===== src/rtl/ads8361_pkg.sv =====
// ads8361_pkg
// Shared definitions for the ADS8361 device-side emulator: FSM state codes,
// the nominal conversion period in ADC clocks, and the default word width.
package ads8361_pkg;

   typedef logic [1:0] state_t;

   localparam state_t ST_IDLE  = 2'd0;
   localparam state_t ST_ARMED = 2'd1;
   localparam state_t ST_LEAD  = 2'd2;
   localparam state_t ST_DATA  = 2'd3;

   // ADC clocks between conversion starts issued by the interface master
   localparam int FRAME_CLKS = 20;

   localparam int DEFAULT_DATA_BITS = 16;

endpackage


===== src/rtl/ads8361_edge_sync.sv =====
// ads8361_edge_sync
// Brings an asynchronous level (the master's ADC clock) into the i_clk domain
// through a flop chain and reports its rising and falling transitions as
// single-cycle pulses, judged against a one-flop history of the synchronized level.
module ads8361_edge_sync #(
   parameter int SYNC_STAGES = 2
) (
   input  logic i_clk,
   input  logic i_reset_n,
   input  logic raw,
   output logic rise,
   output logic fall
);

   logic [SYNC_STAGES-1:0] sync_q;
   logic                   hist_q;
   logic                   synced;

   assign synced = sync_q[SYNC_STAGES-1];

   // Synchronizer chain plus one flop of history for edge comparison
   always_ff @(posedge i_clk) begin
      if (!i_reset_n) begin
         sync_q <= '0;
         hist_q <= 1'b0;
      end else begin
         sync_q <= {sync_q[SYNC_STAGES-2:0], raw};
         hist_q <= synced;
      end
   end

   assign rise = synced & ~hist_q;
   assign fall = ~synced & hist_q;

endmodule


===== src/rtl/ads8361_emulator.sv =====
// ads8361_emulator
// Device-side model of the ADS8361 dual-channel serial ADC. The master's ADC
// clock is sampled as data; a conversion start seen on its rising edge captures
// the A/B words, and the frame (indicator bits, then the words MSB first) is
// shifted out on the two data lines, updating only on falling ADC clock edges.
module ads8361_emulator
   import ads8361_pkg::*;
#(
   parameter int SYNC_STAGES = 2,
   parameter int DATA_BITS   = DEFAULT_DATA_BITS,
   parameter int LEAD_CLKS   = 2,
   parameter bit ALTERNATE   = 1'b1
) (
   input  logic                 i_clk,
   input  logic                 i_reset_n,
   input  logic                 i_adc_clock,
   input  logic                 i_conv_start,
   input  logic [DATA_BITS-1:0] i_sample_a,
   input  logic [DATA_BITS-1:0] i_sample_b,
   input  logic                 i_sample_valid,
   output logic                 o_adc_data1,
   output logic                 o_adc_data2,
   output logic                 o_busy,
   output logic                 o_frame_done,
   output logic                 o_frame_error,
   output logic                 o_channel_sel
);

   localparam int BIT_W  = (DATA_BITS > 1) ? $clog2(DATA_BITS) : 1;
   localparam int LEAD_W = $clog2(LEAD_CLKS + 1);

   localparam logic [BIT_W-1:0]  BIT_LAST  = BIT_W'(DATA_BITS - 1);
   localparam logic [LEAD_W-1:0] LEAD_LAST = LEAD_W'(LEAD_CLKS);

   logic                   adc_rise;
   logic                   adc_fall;
   logic [SYNC_STAGES-1:0] conv_sync_q;
   logic                   conv_synced;

   logic [DATA_BITS-1:0]   hold_a;
   logic [DATA_BITS-1:0]   hold_b;
   logic [DATA_BITS-1:0]   cap_a;
   logic [DATA_BITS-1:0]   cap_b;
   logic [DATA_BITS-1:0]   shift_a;
   logic [DATA_BITS-1:0]   shift_b;

   state_t                 state;
   logic [BIT_W-1:0]       bit_cnt;
   logic [LEAD_W-1:0]      lead_cnt;
   logic                   frame_toggle;
   logic                   channel_sel;
   logic                   data1_q;
   logic                   data2_q;
   logic                   done_q;
   logic                   error_q;
   logic                   next_bit1;
   logic                   next_bit2;

   ads8361_edge_sync #(
      .SYNC_STAGES (SYNC_STAGES)
   ) u_clock_sync (
      .i_clk     (i_clk),
      .i_reset_n (i_reset_n),
      .raw       (i_adc_clock),
      .rise      (adc_rise),
      .fall      (adc_fall)
   );

   // Conversion start only needs the level, delayed to line up with the clock edge pulses
   always_ff @(posedge i_clk) begin
      if (!i_reset_n) begin
         conv_sync_q <= '0;
      end else begin
         conv_sync_q <= {conv_sync_q[SYNC_STAGES-2:0], i_conv_start};
      end
   end

   assign conv_synced = conv_sync_q[SYNC_STAGES-1];

   // Holding registers follow the fabric whenever it offers a new sample pair
   always_ff @(posedge i_clk) begin
      if (!i_reset_n) begin
         hold_a <= '0;
         hold_b <= '0;
      end else if (i_sample_valid) begin
         hold_a <= i_sample_a;
         hold_b <= i_sample_b;
      end
   end

   // A valid arriving on the capture cycle wins over the older held words
   assign cap_a = i_sample_valid ? i_sample_a : hold_a;
   assign cap_b = i_sample_valid ? i_sample_b : hold_b;

   // Line 1 carries B when the channels are swapped for this frame
   assign next_bit1 = channel_sel ? shift_b[DATA_BITS-1] : shift_a[DATA_BITS-1];
   assign next_bit2 = channel_sel ? shift_a[DATA_BITS-1] : shift_b[DATA_BITS-1];

   // Frame sequencer: captures on rising ADC edges, drives the lines on falling ones
   always_ff @(posedge i_clk) begin
      if (!i_reset_n) begin
         state        <= ST_IDLE;
         shift_a      <= '0;
         shift_b      <= '0;
         bit_cnt      <= '0;
         lead_cnt     <= '0;
         frame_toggle <= 1'b0;
         channel_sel  <= 1'b0;
         data1_q      <= 1'b0;
         data2_q      <= 1'b0;
         done_q       <= 1'b0;
         error_q      <= 1'b0;
      end else begin
         done_q  <= 1'b0;
         error_q <= 1'b0;

         if (adc_rise && conv_synced) begin
            if (state == ST_IDLE) begin
               shift_a <= cap_a;
               shift_b <= cap_b;
               if (ALTERNATE) begin
                  channel_sel  <= frame_toggle;
                  frame_toggle <= ~frame_toggle;
               end
               state <= ST_ARMED;
            end else begin
               error_q <= 1'b1;
            end
         end

         if (adc_fall) begin
            case (state)
               ST_ARMED: begin
                  data1_q  <= ~channel_sel;
                  data2_q  <= channel_sel;
                  lead_cnt <= LEAD_W'(1);
                  state    <= ST_LEAD;
               end
               ST_LEAD: begin
                  if (lead_cnt == LEAD_LAST) begin
                     data1_q <= next_bit1;
                     data2_q <= next_bit2;
                     shift_a <= shift_a << 1;
                     shift_b <= shift_b << 1;
                     bit_cnt <= BIT_LAST;
                     state   <= ST_DATA;
                  end else begin
                     lead_cnt <= lead_cnt + 1'b1;
                  end
               end
               ST_DATA: begin
                  if (bit_cnt == '0) begin
                     data1_q <= 1'b0;
                     data2_q <= 1'b0;
                     done_q  <= 1'b1;
                     state   <= ST_IDLE;
                  end else begin
                     data1_q <= next_bit1;
                     data2_q <= next_bit2;
                     shift_a <= shift_a << 1;
                     shift_b <= shift_b << 1;
                     bit_cnt <= bit_cnt - 1'b1;
                  end
               end
               default: begin
               end
            endcase
         end
      end
   end

   assign o_adc_data1   = data1_q;
   assign o_adc_data2   = data2_q;
   assign o_busy        = (state != ST_IDLE);
   assign o_frame_done  = done_q;
   assign o_frame_error = error_q;
   assign o_channel_sel = channel_sel;

endmodule


===== config.mk =====
export PLATFORM = ihp-sg13g2
export DESIGN_NAME = ads8361_emulator
export DESIGN_NICKNAME = d
export VERILOG_FILES = /design/src/rtl/ads8361_pkg.sv /design/src/rtl/ads8361_edge_sync.sv /design/src/rtl/ads8361_emulator.sv
export SDC_FILE = /design/constraint.sdc
export NUM_CORES = 1
export LEC_CHECK = 0
export ABC_AREA = 1
export BUFFER_PORTS_ARGS = -buffer_cell sg13g2_buf_2
export CAP_MARGIN = 0
export CORE_MARGIN = 20
export CORE_UTILIZATION = 49
export DETAILED_ROUTE_END_ITERATION = 8
export HOLD_SLACK_MARGIN = 0.05
export PLACE_DENSITY = 0.7
export SYNTH_ARGS = -nofsm -noshare
export SYNTH_HDL_FRONTEND = slang
export SYNTH_SLANG_ARGS = --single-unit

===== constraint.sdc =====
create_clock -name i_clk -period 2.1 [get_ports i_clk]
set_input_delay 0.105 -clock i_clk [delete_from_list [all_inputs] [get_ports i_clk]]
set_output_delay 0.105 -clock i_clk [all_outputs]
set_load 0.01 [all_outputs]

* Yosys cells after proc, flatten, opt, wreduce, memory -nomap -nowiden
Index checks and enable logic that the tools add are counted.
Cells by class: reduce and logical (&&, ||, !) cells 13, shifts and indexed selects 0, multiply operators 0, add/subtract/negate cells 2, equality and inequality tests 7, bitwise operators 6, multiplexer cells 35, div/mod/pow operators 0, order comparisons 0
Operator list (count):
- 16-bit 2-to-1 mux | 12
- 16-bit one-hot mux with 2 select lines | 2
- 2-bit 2-to-1 mux | 6
- 3-bit AND reduction | 3
- 1-bit 2-to-1 mux | 8
- 4-bit 2-to-1 mux | 2
- 4-bit one-hot mux with 2 select lines | 1
- 2-bit == test (second input constant) | 3
- 2-bit inequality test (second input constant) | 3
- 1-bit one-hot mux with 3 select lines | 2
- 2-bit one-hot mux with 3 select lines | 1
- 2-bit nonzero test | 3
- 4-bit zero test | 1
- 1-bit inverter | 4
- 2-bit one-hot mux with 2 select lines | 1
- 2-bit AND reduction | 2
- 4-bit AND reduction | 1
- 4-bit by 1-bit subtractor with 4-bit output (second input constant) | 1
- 3-bit nonzero test | 1
- 2-bit by 1-bit adder with 2-bit output (second input constant) | 1
- 1-bit AND | 2
- 2-bit by 1-bit == test with 1-bit output (second input constant) | 1
- 2-bit zero test | 1
- 1-bit logical AND | 1
Word-level totals: word-level logic and storage cells 79, latch bits 0, memories kept 0, ROM bits 0, RAM bits 0, output and inout bits 6, flip-flop bits (word level) 83

* Logic depth before layout (Yosys ltp)
Gate-level depths: netlist (run 1).
word-level depth 7, gate-level depth with buffers 9, depth with buffers taken out 8

* By module
Synthesis (run 1) repeated with hierarchy kept, for this count alone.
Second synthesis, totals: cell total of the unflattened synthesis 521, area total of the unflattened synthesis 8182.9 um2
Modules (own cells, without submodules):
- ads8361_emulator | cells an instance 507, area each 7939.8 um2, seq. area each 3919.1 um2, instances 1
- ads8361_edge_sync | cells an instance 14, area each 243.1 um2, seq. area each 147.0 um2, instances 1

* Worst setup path before layout (run 1)
No wires, ideal clock.
path kind flip-flop to flip-flop, start register state[1], end register shift_b[3], data arrival time 932 ps, data required time 1973 ps, stages on the path, launching flop included 10, slack 1041 ps, buffers on the path 2, cell sequence dfrbpq_1 inv_2 nor2_1 nand2_1 nand2_1 nand3b_1 buf_4 nand2_2 buf_8 o21ai_1
On the way: longest elaborated chain between the ends 6
Ends and longest elaborated chain:
- start, declared | line ads8361_emulator.sv:47 | state_t state;
- start signal, assigned | line ads8361_emulator.sv:102 | state <= ST_IDLE;
- start signal, assigned | line ads8361_emulator.sv:125 | state <= ST_ARMED;
- start signal, assigned | line ads8361_emulator.sv:137 | state <= ST_LEAD;
- 2-bit zero test | line ads8361_emulator.sv:118 | if (state == ST_IDLE) begin
- 16-bit 2-to-1 mux | line ads8361_emulator.sv:118
- 16-bit 2-to-1 mux | line ads8361_emulator.sv:117 | if (adc_rise && conv_synced) begin
- 16-bit 2-to-1 mux, on equally long branches | line ads8361_emulator.sv:152, ads8361_emulator.sv:140
- 16-bit one-hot mux with 2 select lines | line ads8361_emulator.sv:132 | case (state)
- 16-bit 2-to-1 mux (*) | line ads8361_emulator.sv:131 | if (adc_fall) begin
- end signal, assigned | line ads8361_emulator.sv:120 | shift_b <= cap_b;
- end signal, assigned | line ads8361_emulator.sv:144 | shift_b <= shift_b << 1;
- end signal, assigned | line ads8361_emulator.sv:161 | shift_b <= shift_b << 1;
- end, declared | line ads8361_emulator.sv:45 | logic [DATA_BITS-1:0] shift_b;
Every way passes the cells marked *; elsewhere a longest branch is shown, timed or not. A chain may end at the register's enable or synchronous reset.

* Worst setup path after layout (run 1)
start register u_clock_sync.hist_q, end register shift_b[10]
On the way: longest elaborated chain between the ends 7
Ends and longest elaborated chain:
- start, declared | line ads8361_edge_sync.sv:16 | logic hist_q;
- start signal, assigned | line ads8361_edge_sync.sv:28 | hist_q <= synced;
- 1-bit inverter | line ads8361_edge_sync.sv:32 | assign rise = synced & ~hist_q;
- 1-bit AND | line ads8361_edge_sync.sv:32
- 1-bit logical AND | line ads8361_emulator.sv:117
- 16-bit 2-to-1 mux | line ads8361_emulator.sv:117
- 16-bit 2-to-1 mux, on equally long branches | line ads8361_emulator.sv:152, ads8361_emulator.sv:140
- 16-bit one-hot mux with 2 select lines | line ads8361_emulator.sv:132
- 16-bit 2-to-1 mux (*) | line ads8361_emulator.sv:131
Marked as above.

==> impl_metrics.csv, run 1 <==
group,metric,value,unit
synthesis,ys_warn_count,1,
floorplanning,die_h,163,µm
min_path,hold_path_end,"hold_b[4]",
clocking,postCtsHoldBufs,35,
route,drcViolationCount,0,
timing,holdWs,73.5,ps
run_status,failed_checks,"max-fanout violations",
timing,setup-tns-final,0,ps
timing,setup_viol,0,
floorplanning,initial_core_util,0.517,
power,cellPowerDensity,358,nW/µm²
cells_and_area,n_antenna_cell,0,
clocking,clock_latency,330,ps
cells_and_area,fin_util,0.658,
clocking,clk_pin_slew,40,ps
clocking,clock_path_buffers,2,
placed_design,io_buffers,42,
cells_and_area,nNetsFinal,719,
min_path,hold_class,"in2reg",
route,drtIter0Drc,123,
worst_setup_path,cp_common_cell,"buf_1",
synthesis,synth_area,7420,µm²
grt,grt_first_pass_wirelength,20900,µm
floorplanning,io_pins,43,
floorplanning,core_area,14300,µm²
worst_setup_path,worstReg2RegStart,"u_clock_sync.hist_q",
clocking,cts_root_buf,"buf_4",
placed_design,placed_area,8400,µm²
route,antenna_left,0,
timing,max_freq,632,MHz
power,ir_drop,5770,µV
timing,drv_fanout,1,
synthesis,yosysTopAreaCell,"dfrbpq_1",
run_status,status,"finished with violations",
timing,period_needed,1580,ps
grt,antenna_found_initial,0,
route,first_pass_iters,4,
clocking,clock_sink_count,83,
synthesis,ys_ff_latch,83,
synthesis,synth_most_common_cell,"dfrbpq_1",
grt,gr-usage-all-layers,0.0671,
worst_setup_path,crit_fanout,8,
floorplanning,dieArea,26600,µm²
cells_and_area,fill_cells,772,
min_path,hold_path.startpoint,"i_sample_valid",
placed_design,dpl.hpwl,9300,µm
route,drt-total-wl,12500,µm
grt,grt_pass1_vias,3621,
floorplanning,die_w,163,µm
worst_setup_path,reg2regPathDepth,7,
synthesis,synth_cell_types,23,
grt,grt_max_degree,17,
route,vias,3483,
worst_setup_path,endpoint_kind,"flop",
worst_setup_path,startpoint_type,"flop",
timing,tightest_slew,338,ps
worst_setup_path,worstReg2RegEnd,"shift_b[10]",
route,wl_per_cell,18.0,µm
clocking,numCtsBuffers,17,
synthesis,synth.top_cell.area_share,0.548,
synthesis,synth_area_leaders,"dfrbpq_1, a21oi_1, inv_1",
cells_and_area,finish.instance_area,9430,µm²
min_path,whs_path_depth,5,
worst_setup_path,path_class,"reg2reg",
power,p_leak,346,nW
clocking,cts_tree,"built",
worst_setup_path,cp.required,2320,ps
cells_and_area,drive_above_1_share,0.0952,
worst_setup_path,cp_slowest_cell,"nand3b_1",
floorplanning,row_count,31,
synthesis,avgSynthCellArea,15.0,µm²
timing,hold_viol_final,0,
synthesis,synth_top_flop_cell,"dfrbpq_1",
worst_setup_path,crit_chain,"nor2b_1 > nand2_1 > nand3b_1 > nand2_2 > buf_1 > buf_1 > o21ai_1",
placed_design,gp_congestion,0.476,
job,drv_cap,0,
timing,fin_skew,3.93,ps
timing,period_share,0.754,
worst_setup_path,max_stage_delay,320,ps
synthesis,ys_seq_area_frac,0.548,
route,via_per_inst,5.03,
worst_setup_path,critPathArrivalTime,1800,ps
floorplanning,taps,0,
timing,drv_slew,0,
clocking,postCtsResizedCells,0,
synthesis,syn_inst,494,
grt,grt_overflow,0,
synthesis,yosys-top-cells-count,"dfrbpq_1, inv_1, a21oi_1",
cells_and_area,syn2layout_area_growth,27.2,%
clocking,postCtsSetupBuffers,0,
timing,rsz0062_at_grt,"false",
worst_setup_path,reg2reg_setup_slack,520,ps
clocking,htree_levels,4,
timing,slew_headroom,0.865,
-- worst max-delay path, delay by kind of cell, from the launching register on --
kind / cells / cell delay (ps)
compound gates: 1 / 80
simple gates: 4 / 830
flops: 1 / 180
buf+inv: 2 / 370
-- state kept, by name, summed over array words and instances (netlist names) --
register / flops
frame_toggle: 1
u_clock_sync.hist_q: 1
shift_a: 16
lead_cnt: 2
bit_cnt: 4
o_frame_done: 1
conv_sync_q: 2
shift_b: 16
o_channel_sel: 1
state: 2
hold_a: 16
u_clock_sync.sync_q: 2
hold_b: 16
o_adc_data1: 1
o_frame_error: 1
o_adc_data2: 1
-- layer usage --
layer   wire [µm]  vias up  part of all wire  global-route usage
Metal5          0        -                 0                   0
Metal2       6990     1491              0.56               0.179
Metal1          -     1958                 -                   -
Metal4        221        0             0.018                   0
Metal3       5250       34              0.42              0.0992
-- through the flow --
step                std cells  power (W)  worst slack [ps]
floorplan                 576    0.00231              1040
global placement          628    0.00235               609
detailed placement        628    0.00236               529
CTS                       693    0.00340               498
global route              693    0.00349               372
finish                    693    0.00338               517
-- worst max path at each step --
stage                             start          end  slack, ps  depth (start not counted)
floorplan                      state[1]   shift_b[3]       1040                          9
global placement    u_clock_sync.hist_q   shift_b[8]        610                          7
detailed placement  u_clock_sync.hist_q  shift_b[11]        530                          7
CTS                 u_clock_sync.hist_q  shift_b[11]        500                          7
global route        u_clock_sync.hist_q  shift_b[10]        370                          7
finish              u_clock_sync.hist_q  shift_b[10]        520                          7
-- final cells by class --
class,instances,area (µm²),area share
inverters,81,445,0.0471
repair buffers,121,1270,0.135
clock buffers,17,392,0.0415
clock inverters,13,70.8,0.00750
tie cells,83,602,0.0639
flip-flops and latches,83,4070,0.431
multi-input cells,295,2580,0.274
-- where the power goes --
group	internal [W]	switching (W)
sequential	0.00218	0.00000734
combinational	0.0000832	0.000102
clock	0.000592	0.000412
-- cell families (layout without fill, tap and decap cells) --
| kind of cell | Yosys count | after routing | synth area share |
|---|---|---|---|
| compound gates | 113 | 113 | 0.139 |
| buf+inv | 115 | 232 | 0.102 |
| simple gates | 182 | 182 | 0.209 |
| flops | 83 | 83 | 0.548 |
| other cells | 1 | 83 | 0.000979 |
-- cell usage in the layout, fill, tap and decap left out --
cell / n
a21oi_1: 71
a221oi_1: 1
a22oi_1: 1
buf_1: 43
buf_2: 43
buf_4: 1
buf_8: 16
dfrbpq_1: 83
dlygate4sd3_1: 35
inv_1: 92
inv_2: 2
nand2_1: 58
nand2_2: 2
nand2b_1: 3
nand3_1: 6
nand3b_1: 2
nand4_1: 30
nor2_1: 38
nor2_2: 1
nor2b_1: 33
nor3_1: 8
nor3_2: 1
o21ai_1: 40
tiehi: 83
Power figures use the tool's default switching activity.
==> inputs of run 2 (changes only) <==
PLACE_DENSITY = 0.73   (was 0.7)
clock period = 1.4 ns   (was 2.1 ns; I/O delays follow)
==> run 2 against run 1 <==
The run still ends with max-fanout violations unresolved. First-iteration DRC count grew 24%. Maximum frequency is 24% higher. Sequential share of layout area shrank 0.76 points. Via count up 2.5%. Total power increased by 50%. Core utilization is 1.2 points higher. Clock-buffer cell count is the same. Non-clock buffer count rose by 15. Critical path depth rose by 2. Sequential power rose by 50%. Sequential cell count unchanged. Clock skew is essentially flat. Largest power group unchanged. Highest routed layer unchanged.
==> impl_metrics.csv, run 2 (synthesized netlist as in run 1, its figures left out) <==
group,metric,value,unit
run_status,status,"finished with violations",
run_status,failed_checks,"max-fanout violations",
cells_and_area,stdcell_count,708,
cells_and_area,mostFrequentLayoutCells,"inv_1, dfrbpq_1, tiehi",
clocking,clock_sink_count,83,
worst_setup_path,endpoint_kind,"flop",
worst_setup_path,worstReg2RegStart,"state[0]",
min_path,hold_class,"in2reg",
power,cellPowerDensity,530,nW/µm²
route,first_pass_iters,4,
worst_setup_path,critPathArrivalTime,1500,ps
grt,gr-usage-all-layers,0.0694,
floorplanning,taps,0,
worst_setup_path,startpoint_type,"flop",
timing,setup-tns-final,0,ps
floorplanning,die_h,163,µm
placed_design,io_buffers,42,
min_path,whs_path_depth,6,
worst_setup_path,path_class,"reg2reg",
job,drv_cap,0,
timing,max_freq,780,MHz
floorplanning,initial_core_util,0.517,
power,p_clk_frac,0.298,
power,switching_power,0.000791,W
floorplanning,core_area,14300,µm²
grt,grt_overflow,0,
route,via_per_inst,5.04,
floorplanning,row_count,31,
clocking,numCtsBuffers,17,
route,drt-total-wl,12800,µm
route,antenna_left,0,
cells_and_area,nNetsFinal,734,
timing,hold_viol_final,0,
power,p_leak,343,nW
worst_setup_path,worstReg2RegEnd,"shift_a[1]",
route,wl_per_cell,18.1,µm
floorplanning,io_pins,43,
worst_setup_path,reg2regPathDepth,9,
timing,fin_skew,4.08,ps
power,power_frac_comb,0.056,
timing,slew_headroom,0.920,
placed_design,dpl.cell_count,638,
power,power_frac_seq,0.646,
grt,antenna_found_initial,0,
placed_design,dpl.hpwl,9720,µm
route,drtIter0Drc,152,
clocking,clock_latency,330,ps
grt,grt_first_pass_wirelength,21200,µm
power,p_sw_frac,0.156,
worst_setup_path,crit_fanout,7,
timing,tightest_slew,201,ps
timing,drv_slew,0,
grt,grt_max_degree,17,
placed_design,gp_congestion,0.474,
route,drcViolationCount,0,
clocking,cts_root_buf,"buf_4",
cells_and_area,seqCellArea,4070,µm²
power,power,0.00509,W
cells_and_area,n_antenna_cell,0,
timing,drv_fanout,1,
clocking,htree_levels,4,
worst_setup_path,reg2reg_setup_slack,120,ps
timing,period_share,0.915,
timing,period_needed,1280,ps
cells_and_area,drive_above_1_share,0.107,
cells_and_area,multiInputGateArea,2580,µm²
power,ir_drop,5770,µV
clocking,cts_tree,"built",
timing,rsz0062_at_grt,"false",
cells_and_area,final_common_cell,"inv_1",
worst_setup_path,cp-startpoint,"state[0]",
grt,grt_pass1_vias,3595,
cells_and_area,fill_cells,738,
floorplanning,dieArea,26600,µm²
route,vias,3571,
floorplanning,die_w,163,µm
clocking,clock_path_buffers,2,
timing,setup_viol,0,
worst_setup_path,cp.required,1610,ps
clocking,clk_pin_slew,40,ps
power,internal_power,0.00429,W
worst_setup_path,crit_end,"shift_a[1]",
cells_and_area,syn2layout_area_growth,29.5,%
## run 2: layer usage
metal,up-vias,share of wire,routed length (µm),track usage
Metal2,1500,0.55,7060,0.180
Metal1,1993,-,-,-
Metal4,0,0.032,408,0.00276
Metal5,-,0,0,0
Metal3,78,0.42,5340,0.105
## run 2: repair_timing
item / in CTS / in global routing
gates resized for setup: 0 / 0
hold endpoints to repair: 38 / 0
setup buffers: 0 / 2
hold buffers: 38 / 0
endpoints found under the setup margin: 0 / 4
## run 2: worst min path at each step
stage | to | slack, ps | start
4_1_cts | hold_b[1] | 110 | i_sample_valid
5_1_grt | hold_b[1] | 140 | i_sample_valid
6_report | hold_b[1] | 120 | i_sample_valid
3_3_place_gp | u_clock_sync.sync_q[0] | 220 | i_adc_clock
3_5_place_dp | u_clock_sync.sync_q[0] | 220 | i_adc_clock
2_1_floorplan | conv_sync_q[0] | 150 | i_conv_start
## run 2: stage by stage
step / hold WS (ps) / setup slack (ps) / instance area [µm²] / util
after floorplan: 153 / 341 / 8010 / -
after global placement: 219 / 201 / 8500 / 0.593
after detailed placement: 221 / 161 / 8500 / 0.593
after CTS: 113 / 136 / 9590 / 0.668
after global routing: 137 / 13.3 / 9600 / 0.669
final: 120 / 119 / 9600 / 0.669
## run 2: power groups by stage
stage               logic, W  clock network (W)  registers (W)
CTS                 0.000282            0.00155        0.00328
global route        0.000326            0.00164        0.00328
detailed placement  0.000217                  0        0.00332
finish              0.000286            0.00152        0.00328
global placement    0.000213                  0        0.00332
floorplan           0.000148                  0        0.00331
## run 2: area by class of cell
type | count | share of cell area
inverters | 81 | 0.0463
multi-input cells | 295 | 0.269
flip-flops and latches | 83 | 0.423
clock inverters | 13 | 0.00737
repair buffers | 136 | 0.150
tie cells | 83 | 0.0627
clock buffers | 17 | 0.0408
## run 2: worst max-delay path, cell delays in order, from the launching register on
cell and delay (ps):
dfrbpq_1 240, nor2_1 150, inv_1 140, nor2_2 110, buf_2 130, buf_2 100, buf_2 110, nor2b_1 40
a21oi_1 70, o21ai_1 70
